**config.mk**
```make
export PLATFORM = ihp-sg13g2
export DESIGN_NAME = lsq_mem_port
export DESIGN_NICKNAME = d
export VERILOG_FILES = /design/src/rtl/lsq_mem_port.sv
export SDC_FILE = /design/constraint.sdc
export NUM_CORES = 1
export LEC_CHECK = 0
export ABC_AREA = 1
export BUFFER_PORTS_ARGS = -buffer_cell sg13g2_buf_2
export CAP_MARGIN = 20
export CORE_ASPECT_RATIO = 0.9
export CORE_MARGIN = 22
export CORE_UTILIZATION = 50
export CTS_BUF_LIST = sg13g2_buf_8
export CTS_CLUSTER_SIZE = 5
export DETAILED_ROUTE_END_ITERATION = 10
export GPL_ROUTABILITY_DRIVEN = 0
export PLACE_DENSITY = 0.82
export RECOVER_POWER = 25
export SYNTH_ARGS = -nofsm -noshare
export SYNTH_HDL_FRONTEND = slang
export SYNTH_SLANG_ARGS = --single-unit
```
**constraint.sdc**
```tcl
create_clock -name clk -period 1.6 [get_ports clk]
set_clock_uncertainty 0.2 [all_clocks]
set_input_delay 0.32 -clock clk [delete_from_list [all_inputs] [get_ports clk]]
set_output_delay 0.32 -clock clk [all_outputs]
set_load 0.1 [all_outputs]
```
**src/rtl/lsq_mem_port.sv**
```systemverilog
// LSQ-to-data-memory port: pops the oldest LSQ entry, runs one req/gnt/rvalid
// transaction at a time and returns load results. Optional: LSQ_MEM_ALIGN_CHECK_EN.
module lsq_mem_port #(
  parameter int PC_WIDTH       = 12,
  parameter int ADDR_WIDTH     = 32,
  parameter int DATA_WIDTH     = 32,
  parameter int TIMEOUT_CYCLES = 64
) (
  input  logic                  clk,
  input  logic                  rst,
  input  logic                  flush,
  input  logic                  lsq_valid,
  input  logic                  lsq_is_load,
  input  logic [PC_WIDTH-1:0]   lsq_pc,
  input  logic [ADDR_WIDTH-1:0] lsq_addr,
  input  logic [DATA_WIDTH-1:0] lsq_data,
  output logic                  lsq_pop,
  output logic                  mem_req,
  output logic                  mem_we,
  output logic [ADDR_WIDTH-1:0] mem_addr,
  output logic [DATA_WIDTH-1:0] mem_wdata,
  input  logic                  mem_gnt,
  input  logic                  mem_rvalid,
  input  logic [DATA_WIDTH-1:0] mem_rdata,
  output logic                  wb_valid,
  output logic [PC_WIDTH-1:0]   wb_pc,
  output logic [DATA_WIDTH-1:0] wb_data,
  output logic                  wb_err,
  input  logic                  wb_ready,
  output logic                  st_done,
`ifdef LSQ_MEM_ALIGN_CHECK_EN
  output logic                  err_misalign,
`endif
  output logic                  busy
);

  localparam int               CNT_W    = $clog2(TIMEOUT_CYCLES) + 1;
  localparam logic [CNT_W-1:0] CNT_LAST = CNT_W'(TIMEOUT_CYCLES - 1);
  localparam logic [CNT_W-1:0] CNT_MAX  = '1;

  typedef enum logic [1:0] {IDLE, REQ, WAIT, WB} state_t;

  state_t                state, state_nxt;
  logic                  kill, kill_nxt;
  logic [CNT_W-1:0]      cnt, cnt_nxt;
  logic                  st_done_r, st_done_nxt;
  logic                  wb_err_r, wb_err_nxt;
  logic                  pop;
  logic                  rdata_load, rdata_zero;

  logic                  is_load_p1;
  logic [PC_WIDTH-1:0]   pc_p1;
  logic [ADDR_WIDTH-1:0] addr_p1;
  logic [DATA_WIDTH-1:0] data_p1;
  logic [DATA_WIDTH-1:0] rdata_p2;

`ifdef LSQ_MEM_ALIGN_CHECK_EN
  logic                  misalign_r, misalign_nxt;
`endif

  function automatic logic [CNT_W-1:0] sat_inc(input logic [CNT_W-1:0] v);
    return (v == CNT_MAX) ? v : v + CNT_W'(1);
  endfunction

  always_comb begin
    state_nxt   = state;
    kill_nxt    = kill;
    cnt_nxt     = cnt;
    st_done_nxt = 1'b0;
    wb_err_nxt  = wb_err_r;
    pop         = 1'b0;
    rdata_load  = 1'b0;
    rdata_zero  = 1'b0;
`ifdef LSQ_MEM_ALIGN_CHECK_EN
    misalign_nxt = 1'b0;
`endif
    case (state)
      IDLE: begin
        kill_nxt = 1'b0;
        pop      = lsq_valid & ~flush;
        if (pop) begin
`ifdef LSQ_MEM_ALIGN_CHECK_EN
          // Misaligned entries are resolved locally and never reach memory
          if (lsq_addr[1:0] != 2'b00) begin
            if (lsq_is_load) begin
              state_nxt  = WB;
              wb_err_nxt = 1'b1;
              rdata_zero = 1'b1;
            end else begin
              st_done_nxt  = 1'b1;
              misalign_nxt = 1'b1;
            end
          end else begin
            state_nxt = REQ;
          end
`else
          state_nxt = REQ;
`endif
        end
      end
      REQ: begin
        // The handshake cannot be aborted; a flush only marks the op as killed
        kill_nxt = kill | flush;
        if (mem_gnt) begin
          if (is_load_p1) begin
            state_nxt = WAIT;
            cnt_nxt   = '0;
          end else begin
            state_nxt   = IDLE;
            st_done_nxt = ~(kill | flush);
          end
        end
      end
      WAIT: begin
        kill_nxt = kill | flush;
        cnt_nxt  = sat_inc(cnt);
        if (mem_rvalid || (cnt >= CNT_LAST)) begin
          state_nxt  = (kill | flush) ? IDLE : WB;
          wb_err_nxt = ~mem_rvalid;
          rdata_load = mem_rvalid;
          rdata_zero = ~mem_rvalid;
        end
      end
      WB: begin
        if (wb_ready || flush) state_nxt = IDLE;
      end
      default: state_nxt = IDLE;
    endcase
  end

  always_ff @(posedge clk or negedge rst) begin
    if (!rst) begin
      state     <= IDLE;
      kill      <= 1'b0;
      cnt       <= '0;
      st_done_r <= 1'b0;
      wb_err_r  <= 1'b0;
`ifdef LSQ_MEM_ALIGN_CHECK_EN
      misalign_r <= 1'b0;
`endif
    end else begin
      state     <= state_nxt;
      kill      <= kill_nxt;
      cnt       <= cnt_nxt;
      st_done_r <= st_done_nxt;
      wb_err_r  <= wb_err_nxt;
`ifdef LSQ_MEM_ALIGN_CHECK_EN
      misalign_r <= misalign_nxt;
`endif
    end
  end

  // Entry latch (p1) and response capture (p2)
  always_ff @(posedge clk) begin
    if (pop) begin
      is_load_p1 <= lsq_is_load;
      pc_p1      <= lsq_pc;
      addr_p1    <= lsq_addr;
      data_p1    <= lsq_data;
    end
    if (rdata_load) begin
      rdata_p2 <= mem_rdata;
    end else if (rdata_zero) begin
      rdata_p2 <= '0;
    end
  end

  // Data outputs are gated by state so they read 0 whenever idle or in reset
  assign lsq_pop   = pop & rst;
  assign mem_req   = (state == REQ);
  assign mem_we    = mem_req & ~is_load_p1;
  assign mem_addr  = mem_req ? addr_p1 : '0;
  assign mem_wdata = mem_we ? data_p1 : '0;
  assign wb_valid  = (state == WB);
  assign wb_pc     = wb_valid ? pc_p1 : '0;
  assign wb_data   = wb_valid ? rdata_p2 : '0;
  assign wb_err    = wb_valid & wb_err_r;
  assign st_done   = st_done_r;
  assign busy      = (state != IDLE);
`ifdef LSQ_MEM_ALIGN_CHECK_EN
  assign err_misalign = misalign_r;
`endif

endmodule

```
==> impl_metrics.yaml, run 1 <==
timing:
  worstEpCategory: "top-level output"
  worst_endpoint: "mem_wdata[11]"
synth:
  synthTopCellsByArea: "dfrbpq_1, mux2_1, nor2b_1, nand2_2, nand2_1"
  ys_seq_area_share_pct: 58.28
  syn_avg_cell_area_um2: 19.71
  yosys.area.top_type: "dfrbpq_1"
  synth_top_cell_area_share_pct: 58.28
  synth_warnings: 1
  synth.distinct_cells: 22
  syn_inst: 516
  syn_area_um2: 10170
  yosys_register_bits: 121
die:
  initial_utilization_pct: 51.17
  row_count: 35
  die_h_um: 179.3
  die_w_um: 194.3
  ios: 231
placed_design:
  dp_hpwl_um: 22150
  portBuffers: 230
clock_network:
  cts_buffers: 49
  htreeDepth: 5
  clk_path_buf_depth: 3
  cts_root_buffer: "buf_8"
  cts_sinks: 121
status:
  tool.error: "[ERROR DPL-0033] detailed placement checks failed during check placement."
  status: "stopped before the end"
  lastStage: "5_1_grt"
global_routing:
  antenna_found_initial: 0
  grt_max_degree: 17
-- Yosys cell counts --
library cell  count
buf_4             2
buf_8             3
buf_2             7
nand4_1           1
inv_1            16
tiehi             1
a21oi_1           3
nor2_1            9
nor2b_1         109
nor3_2            1
nand2_1          59
nand3_1          18
nor2_2            1
nor3_1            2
o21ai_1           2
buf_1            17
nand2_2          62
a221oi_1          1
dfrbpq_1        121
mux2_1           76
nand2b_1          4
nor4_1            1
-- timing repair --
item / 4_1_cts
gates resized for setup: 106
setup endpoints to repair: 108
hold buffers: 23
pin swaps: 4
endpoints found under the hold margin: 23
setup buffers: 20
-- through the flow --
| step | setup WS [ns] | hold slack, ns | cells | area, µm² |
|---|---|---|---|---|
| after floorplan | -0.2287 | 0.05268 | 624 | 11390 |
| after global placement | 0.1003 | 0.07145 | 874 | 16470 |
| after detailed placement | 0.07323 | 0.07497 | 874 | 16470 |
| after CTS | -0.07063 | 0.00009442 | 974 | 19030 |
-- cells by family after synthesis --
| family | share of synthesized area (%) |
|---|---|
| compound gates | 0.5887 |
| buf+inv | 3.675 |
| flops | 58.28 |
| mux | 13.56 |
| other cells | 0.07135 |
| simple gates | 23.83 |
==> run 2, diff against run 1 <==
- CORE_ASPECT_RATIO: 0.9 -> default
- CORE_UTILIZATION: 50 -> 35
- CTS_BUF_LIST: sg13g2_buf_8 -> default
- CTS_CLUSTER_SIZE: 5 -> default
- PLACE_DENSITY: 0.82 -> default
- PLACE_DENSITY_LB_ADDON: default -> 0.15
==> run 2 against run 1 <==
  * The flow now finishes, with violations (fanout limit, setup timing)
  * Synthesized cell count stayed put
  * Synthesized area stayed put
==> impl_metrics.yaml, run 2 <==
critical_path:
  crit_type: "reg -> out"
  path_cells: "inv_4 > nand2_2 > buf_2 > buf_8 > buf_16 > buf_16 > nor2b_2 > buf_16"
  crit_end: "mem_addr[7]"
  rrSetupSlack_ns: 0.02
  r2r-end: "rdata_p2[24]$_SDFFCE_PN0P_"
  r2r_cells: 14
  crit_path_start: "state[1]$_DFFE_PN0P_"
  reg2reg_from: "state[1]$_DFFE_PN0P_"
  slowest_stage: "dfrbpq_2"
  arrival_ns: 1.21
  worst_ep_required_time_ns: 1.08
  path_max_fanout: 6
  startpoint_type: "register"
  cpMostUsedCell: "buf_16"
  cp-end-kind: "primary output"
  max_stage_delay_ns: 0.20
drt:
  detail_route.wl_per_cell_um: 29.28
  drt_iter0_drc: 241
  drt_first_pass_iters: 4
  wl_metal2_um: 17900
  routed_wl_um: 32060
  wl_metal3_um: 13280
  vias_per_cell: 4.927
  drc_errors: 0
  postRouteAntennaNets: 0
  wl_metal4_um: 879
  vias: 5395
global_routing:
  grt_pass1_wl_um: 45720
  top_usage_layer: "Metal2"
  grt_pass1_vias: 5886
  grt_util_metal4_pct: 0.2151
  grt_use_metal3_pct: 13.70
  grt_max_degree: 17
  grt.overflow.total: 0
  grtUsagemetal2_pct: 23.52
  antenna_found_initial: 0
  groute.usage.overall_pct: 9.070
timing:
  setup_viol: 109
  slew_viol_final: 0
  drv_fanout: 1
  fmax_mhz: 578.5
  rsz0062_at_grt: "yes"
  hold_viol: 0
  slew_headroom_pct: 88.30
  worstMarginPinSlew_ns: 0.2935
  postLayoutSetupSlackWorst_ns: -0.1285
  holdWs_ns: 0.08477
  fin_crit_sh_pct: 108.0
  period_needed_ns: 1.729
finish:
  n_antenna_cell: 0
  postLayoutCellArea_um2: 21980
  syn2layout_area_growth_pct: 116.1
  final_nets: 1205
  final_core_util_pct: 77.77
  final_common_cell: "buf_2"
  top_regs: "addr_p1 (32), data_p1 (32), rdata_p2 (32)"
  drive_above_1_share_pct: 49.32
  final_cell_mix: "buf_2, dfrbpq_1, buf_16, dlygate4sd3_1"
synth:
  ys_top_cells_by_count: "dfrbpq_1, nor2b_1, mux2_1, nand2_2, nand2_1"
  yosys_most_used_dff: "dfrbpq_1"
  yosysMostFrequentCell: "dfrbpq_1"
  ys_seq_area_share_pct: 58.28
  syn_avg_cell_area_um2: 19.71
  synth_top_cell_area_share_pct: 58.28
  syn_area_um2: 10170
  synth_warnings: 1
  yosys.area.top_type: "dfrbpq_1"
  syn_inst: 516
  synth.distinct_cells: 22
  synthTopCellsByArea: "dfrbpq_1, mux2_1, nor2b_1, nand2_2, nand2_1"
  yosys_register_bits: 121
clock_network:
  cts_root_buffer: "buf_8"
  clk_pin_slew_ns: 0.02
  htreeDepth: 5
  clk_path_buf_depth: 3
  tritoncts: "built"
  cts_buffers: 49
  clk_latency_ns: 0.36
  cts_sinks: 121
min_path:
  min_path_cells: 2
  hold_path_class: "reg -> reg"
pwr:
  power.leakage_nw: 737.9
  pwr_density_cell_nw_per_um2: 893.7
  ir_worst_vdd_uv: 10710
  power_mw: 19.64
die:
  die_w_um: 214.5
  ios: 231
  initial_utilization_pct: 35.99
  row_count: 44
  dieArea_um2: 46000
  die_h_um: 214.5
  core_region_area_um2: 28260
  nWellTaps: 0
placed_design:
  dp_hpwl_um: 21560
  dpl_cell_area_um2: 16610
  portBuffers: 230
flow_run:
  maxCapViolCount: 0
status:
  status: "complete, but fails checks"
  violations: "fanout limit, setup timing"
run 2: worst min path at each step:
| stage | endpoint | slack, ns | start |
|---|---|---|---|
| 4_1_cts | state[0]$_DFFE_PN0P_ | 0.07 | lsq_valid |
| 2_1_floorplan | st_done$_DFF_PN0_ | 0.05 | kill$_DFFE_PN0P_ |
| 3_3_place_gp | st_done$_DFF_PN0_ | 0.07 | kill$_DFFE_PN0P_ |
| 6_report | rdata_p2[6]$_SDFFCE_PN0P_ | 0.08 | rdata_p2[6]$_SDFFCE_PN0P_ |
| 5_1_grt | wb_err_r$_DFFE_PN0P_ | 0.09 | mem_rvalid |
| 3_5_place_dp | st_done$_DFF_PN0_ | 0.08 | kill$_DFFE_PN0P_ |
run 2: cell families after synthesis:
family | share of synthesized area, %
flops | 58.28
buf+inv | 3.675
other cells | 0.07135
compound gates | 0.5887
simple gates | 23.83
mux | 13.56
run 2: power by group:
group | switching [mW] | internal [mW] | total, mW
logic | 4.06 | 4.86 | 8.91
registers | 0.559 | 6.04 | 6.60
clock network | 1.16 | 2.98 | 4.13
total | 5.77 | 13.9 | 19.6
run 2: critical path: cells and delay by family, from the launching register on:
family                 cells  cell delay [ns]
buffers and inverters      6             0.49
and+or+nand+nor            2             0.15
DFF                        1             0.20
run 2: layout make-up:
cell class,count,area [µm²]
inverter,16,119.8
sequential,121,5931
tie,109,791.1
clock inverter,7,38.10
timing repair buffer,443,9277
fill,994,6283
multi-input combinational,349,4309
clock buffer,50,1511
run 2: per-stage QoR:
| stage | cells | setup TNS, ns | setup WS, ns |
|---|---|---|---|
| 2_1_floorplan | 624 | -6.996 | -0.2287 |
| 3_3_place_gp | 880 | 0 | 0.08287 |
| 3_5_place_dp | 880 | 0 | 0.0003736 |
| 4_1_cts | 1079 | -6.761 | -0.1217 |
| 5_1_grt | 1095 | -19.62 | -0.2058 |
| 6_report | 1095 | -7.191 | -0.1285 |
run 2: per-layer routing:
layer   up-vias  share of wire, %
Metal5        -                 0
Metal4        0               2.7
Metal3      118                41
Metal2     2469                56
Metal1     2808                 -
run 2: what timing repair did:
item                                    CTS  global route
endpoints found under the setup margin  112           199
setup buffers                            27            24
pin swaps                                 4             9
hold buffers                            115             0
hold endpoints to repair                115             0
resized for setup                       152            76
No activity file was read; power rests on OpenSTA's default activity.
==> run 3, diff against run 2 <==
- ABC_AREA: 1 -> default
- CORE_ASPECT_RATIO: default -> 0.6
- HOLD_SLACK_MARGIN: default -> 0.15
==> run 3 against run 2 <==
  * Cell count is 3.6% higher
  * Die area is 1.6% higher
  * The run still ends with fanout limit, setup timing unresolved
  * Largest cell class unchanged
  * Sequential share of layout area is 1.1 points lower
  * Clock power is 1% higher
==> impl_metrics.yaml, run 3 <==
drt:
  detail_route.wl_per_cell_um: 29.17
  drt_iter0_drc: 215
  postRouteAntennaNets: 0
  vias_per_cell: 4.936
  drc_errors: 0
  vias: 5597
  drt_first_pass_iters: 4
  routed_wl_um: 33080
clock_network:
  tritoncts: "built"
  clk_latency_ns: 0.36
  clk_pin_slew_ns: 0.02
  cts_root_buffer: "buf_8"
  htreeDepth: 5
  clk_path_buf_depth: 3
  cts_buffers: 49
  cts_sinks: 121
synth:
  syn_area_um2: 10240
  ys_seq_area_share_pct: 57.90
  yosys_register_bits: 121
  syn_inst: 471
  synthTopCellsByArea: "dfrbpq_1, mux2_1, and2_1, a21o_1, buf_16"
  yosys_most_used_dff: "dfrbpq_1"
  ys_top_cells_by_count: "and2_1, dfrbpq_1, mux2_1, a21o_1, buf_4"
  syn_avg_cell_area_um2: 21.74
  synth.distinct_cells: 27
  synth_top_cell_area_share_pct: 57.90
  synth_warnings: 1
  yosys.area.top_type: "dfrbpq_1"
  yosysMostFrequentCell: "and2_1"
die:
  dieArea_um2: 46730
  core_region_area_um2: 28320
  ios: 231
  die_h_um: 176.5
  row_count: 34
  initial_utilization_pct: 36.16
  nWellTaps: 0
  die_w_um: 264.8
timing:
  worstMarginPinSlew_ns: 0.4280
  rsz0062_at_grt: "yes"
  period_needed_ns: 1.779
  setup_viol: 116
  fmax_mhz: 562.1
  postLayoutSetupSlackWorst_ns: -0.1789
  holdWs_ns: 0.1260
  hold_viol: 0
  slew_viol_final: 0
  slew_headroom_pct: 82.93
  drv_fanout: 1
  fin_crit_sh_pct: 111.2
flow_run:
  maxCapViolCount: 0
critical_path:
  crit_type: "reg -> out"
  arrival_ns: 1.26
  worst_ep_required_time_ns: 1.08
  startpoint_type: "register"
  path_max_fanout: 6
  cp-end-kind: "primary output"
global_routing:
  groute.usage.overall_pct: 9.119
  antenna_found_initial: 0
  grt_pass1_vias: 6086
  grt_max_degree: 17
  grt_pass1_wl_um: 47680
  grt.overflow.total: 0
placed_design:
  dp_hpwl_um: 21990
  dpl_cell_area_um2: 16820
  portBuffers: 230
  dp_slack_ns: 0.02330
status:
  violations: "fanout limit, setup timing"
  status: "complete, but fails checks"
finish:
  final_core_util_pct: 80.96
  final_nets: 1245
  final_cell_mix: "dlygate4sd3_1, buf_16, buf_2, dfrbpq_1, tiehi"
  n_antenna_cell: 0
  syn2layout_area_growth_pct: 123.9
  final_common_cell: "dlygate4sd3_1"
  top_regs: "addr_p1 (32), data_p1 (32), rdata_p2 (32)"
  drive_above_1_share_pct: 37.83
  postLayoutCellArea_um2: 22920
min_path:
  hold_path_class: "reg -> reg"
pwr:
  ir_worst_vdd_uv: 13630
  power_mw: 21.79
  power.leakage_nw: 714.7
  pwr_density_cell_nw_per_um2: 950.5
[run 3: cell count changes after synthesis, sizes merged, moves of 6 or more]
| cell | previous run | this run |
|---|---|---|
| nand3 | 18 | 7 |
| a21o | 0 | 34 |
| and2 | 0 | 143 |
| inv | 16 | 8 |
| nand2 | 121 | 6 |
| a21oi | 3 | 9 |
| nor2b | 109 | 2 |
[run 3: worst max-delay path, stage by stage (launching register included)]
cell	delay (ns)
dfrbpq_2	0.19
inv_4	0.03
nand2_2	0.06
buf_1	0.08
nor2_2	0.10
buf_8	0.12
buf_1	0.08
and2_1	0.11
buf_8	0.12
[run 3: area by class of cell]
type | instances | area, µm²
clock inverters | 7 | 38.10
flip-flops and latches | 121 | 5933
repair buffers | 530 | 10710
fillers | 923 | 5392
clock buffers | 49 | 1504
inverters | 8 | 72.58
multi-input cells | 310 | 3876
tie cells | 109 | 791.1
[run 3: per-stage QoR]
stage	TNS (ns)	cells
detailed placement	0	829
global route	-21.81	1134
floorplan	-0.09439	579
CTS	-7.273	1094
finish	-11.27	1134
global placement	0	829
[run 3: what timing repair did]
item	in CTS	in global routing
resized for setup	138	19
cloned	0	0
endpoints found under the hold margin	125	30
hold buffers	183	30
setup endpoints to repair	111	120
setup buffers	26	15
pin swaps	15	7
[run 3: per-layer routing]
| metal | GRT usage, % | up-vias | wire (µm) |
|---|---|---|---|
| Metal5 | 0 | - | 0 |
| Metal4 | 0.2348 | 0 | 871 |
| Metal3 | 12.19 | 97 | 11690 |
| Metal2 | 25.61 | 2615 | 20510 |
| Metal1 | - | 2885 | - |
[run 3: final timing paths]
check                                startpoint              endpoint  slack [ns]  cells after the start
max                        state[1]$_DFFE_PN0P_         mem_wdata[17]       -0.18                      8
min                        addr_p1[9]$_DFFE_PP_  addr_p1[9]$_DFFE_PP_        0.13                      1
max reg2reg                state[1]$_DFFE_PN0P_  state[0]$_DFFE_PN0P_       -0.05                     15
min reg2reg                addr_p1[9]$_DFFE_PP_  addr_p1[9]$_DFFE_PP_        0.13                      1
max in group asynchronous                   rst    cnt[2]$_DFFE_PN0P_        0.70                      2
min in group asynchronous                   rst  state[1]$_DFFE_PN0P_        0.27                      2
[run 3: power by group]
part	switching [mW]	internal, mW	total [mW]
combinational	4.85	6.22	11.1
sequential	0.473	6.07	6.54
clock	1.21	2.97	4.18
[run 3: cell families (layout without fill, tap and decap cells)]
group	after synthesis	in the layout	synth area share [%]
other	1	109	0.07089
DFF	121	121	57.90
AOI/OAI and AO/OA	52	52	5.865
muxes	81	81	14.35
and+or+nand+nor	177	177	15.70
buffers and inverters	39	594	6.114
==> run 4, diff against run 3 <==
- BUFFER_PORTS_ARGS: -buffer_cell sg13g2_buf_2 -> -buffer_cell sg13g2_buf_4
- SKIP_CTS_REPAIR_TIMING: default -> 1
- clock period: 1.6 -> 2.16 ns (I/O delays scaled with it)
==> run 4 against run 3 <==
  * Largest cell class unchanged
  * Critical path type unchanged
  * The run ends with fanout limit unresolved
  * Clock power is 26% lower
  * Core utilization is 15 points lower
  * Die area stayed put
==> impl_metrics.yaml, run 4 (same netlist as run 3, synthesis figures left out) <==
finish:
  final_cell_mix: "buf_4, dlygate4sd3_1, and2_1, dfrbpq_1, tiehi"
  drive_above_1_share_pct: 27.32
  seq_area_um2: 5929
  top_regs: "addr_p1 (32), data_p1 (32), rdata_p2 (32)"
  final_core_util_pct: 65.56
  final_common_cell: "buf_4"
  syn2layout_area_growth_pct: 81.32
  multiInputGateArea_um2: 3681
  n_antenna_cell: 0
  final_nets: 1169
  n_fill_cell: 1325
global_routing:
  grt_max_degree: 17
  grt_pass1_vias: 4902
  grt.overflow.total: 0
  grt_pass1_wl_um: 35600
  antenna_found_initial: 0
  groute.usage.overall_pct: 6.757
die:
  initial_utilization_pct: 36.16
  row_count: 34
  die_h_um: 176.5
  core_region_area_um2: 28320
  nWellTaps: 0
  ios: 231
  die_w_um: 264.8
  dieArea_um2: 46730
critical_path:
  startpoint_type: "register"
  r2r_cells: 7
  path_max_fanout: 8
  r2r-end: "rdata_p2[7]$_SDFFCE_PN0P_"
  cp-end-kind: "primary output"
  crit_type: "reg -> out"
  arrival_ns: 1.42
  rrSetupSlack_ns: 0.15
  worst_ep_required_time_ns: 1.53
  reg2reg_from: "state[1]$_DFFE_PN0P_"
timing:
  slew_headroom_pct: 81.81
  postLayoutSetupSlackWorst_ns: 0.1108
  fin_setup_tns_ns: 0
  hold_viol: 0
  fin_crit_sh_pct: 94.87
  drv_fanout: 1
  worstMarginPinSlew_ns: 0.4560
  slew_viol_final: 0
  setup_viol: 0
  period_needed_ns: 2.049
  fmax_mhz: 488.0
drt:
  drt_iter0_drc: 146
  drc_errors: 0
  wl_metal2_um: 16080
  routed_wl_um: 27150
  detail_route.wl_per_cell_um: 25.66
  vias: 4977
  vias_per_cell: 4.704
  wl_metal4_um: 95
  postRouteAntennaNets: 0
  wl_metal3_um: 10970
  drt_first_pass_iters: 4
placed_design:
  portBuffers: 230
  dp_slack_ns: 0.3480
  dp_hpwl_um: 19660
pwr:
  power.leakage_nw: 816.7
  pwr_density_cell_nw_per_um2: 726.4
  ir_worst_vdd_uv: 15120
min_path:
  min_to: "rdata_p2[8]$_SDFFCE_PN0P_"
  min_path_cells: 3
  hp-start: "mem_rdata[8]"
  hold_path_class: "in -> reg"
status:
  status: "complete, but fails checks"
  violations: "fanout limit"
clock_network:
  clk_latency_ns: 0.36
  clk_path_buf_depth: 3
  cts_root_buffer: "buf_8"
  cts_sinks: 121
  tritoncts: "built"
  cts_buffers: 49
  clk_pin_slew_ns: 0.02
  htreeDepth: 5
flow_run:
  maxCapViolCount: 0
## run 4: metrics by stage
| stage | instance area [µm²] | power [mW] | hold WS, ns | std cells |
|---|---|---|---|---|
| floorplan | 11020 | 8.158 | 0.06170 | 579 |
| global placement | 14170 | 9.302 | 0.07123 | 825 |
| detailed placement | 14170 | 9.357 | 0.09187 | 825 |
| CTS | 15710 | 12.48 | 0.02586 | 881 |
| global route | 18560 | 14.02 | 0.07561 | 1058 |
| finish | 18560 | 13.49 | 0.09742 | 1058 |
## run 4: critical path, stage by stage, from the launching register on
cell	delay, ns
dfrbpq_1	0.21
inv_1	0.08
nand2_2	0.08
inv_1	0.16
buf_1	0.21
and2_1	0.15
buf_4	0.18
## run 4: worst max-delay path by stage
stage	slack [ns]	startpoint	cells after the start	end
global route	-0.02	state[1]$_DFFE_PN0P_	6	mem_addr[28]
detailed placement	0.35	state[0]$_DFFE_PN0P_	6	mem_wdata[12]
CTS	-0.05	state[0]$_DFFE_PN0P_	6	mem_wdata[18]
finish	0.11	state[1]$_DFFE_PN0P_	6	mem_addr[28]
floorplan	0.02	flush	6	lsq_pop
global placement	0.43	state[0]$_DFFE_PN0P_	6	mem_wdata[31]
## run 4: cell type report
type / instances / area share [%]
clock buffers: 49 / 8.102
clock inverters: 7 / 0.2052
inverters: 8 / 0.2541
multi-input cells: 310 / 19.83
flip-flops and latches: 121 / 31.94
tie cells: 109 / 4.261
repair buffers: 454 / 35.41
## run 4: report_power, final
part,switching (mW),internal (mW)
clock network,0.877,2.20
logic,3.03,2.52
registers,0.368,4.49
## run 4: per-layer routing
layer	global-route usage [%]	vias to the layer above	part of all wire, %
Metal4	0	0	0.35
Metal3	10.82	25	40
Metal5	0	-	0
Metal2	16.86	2230	59
Metal1	-	2722	-
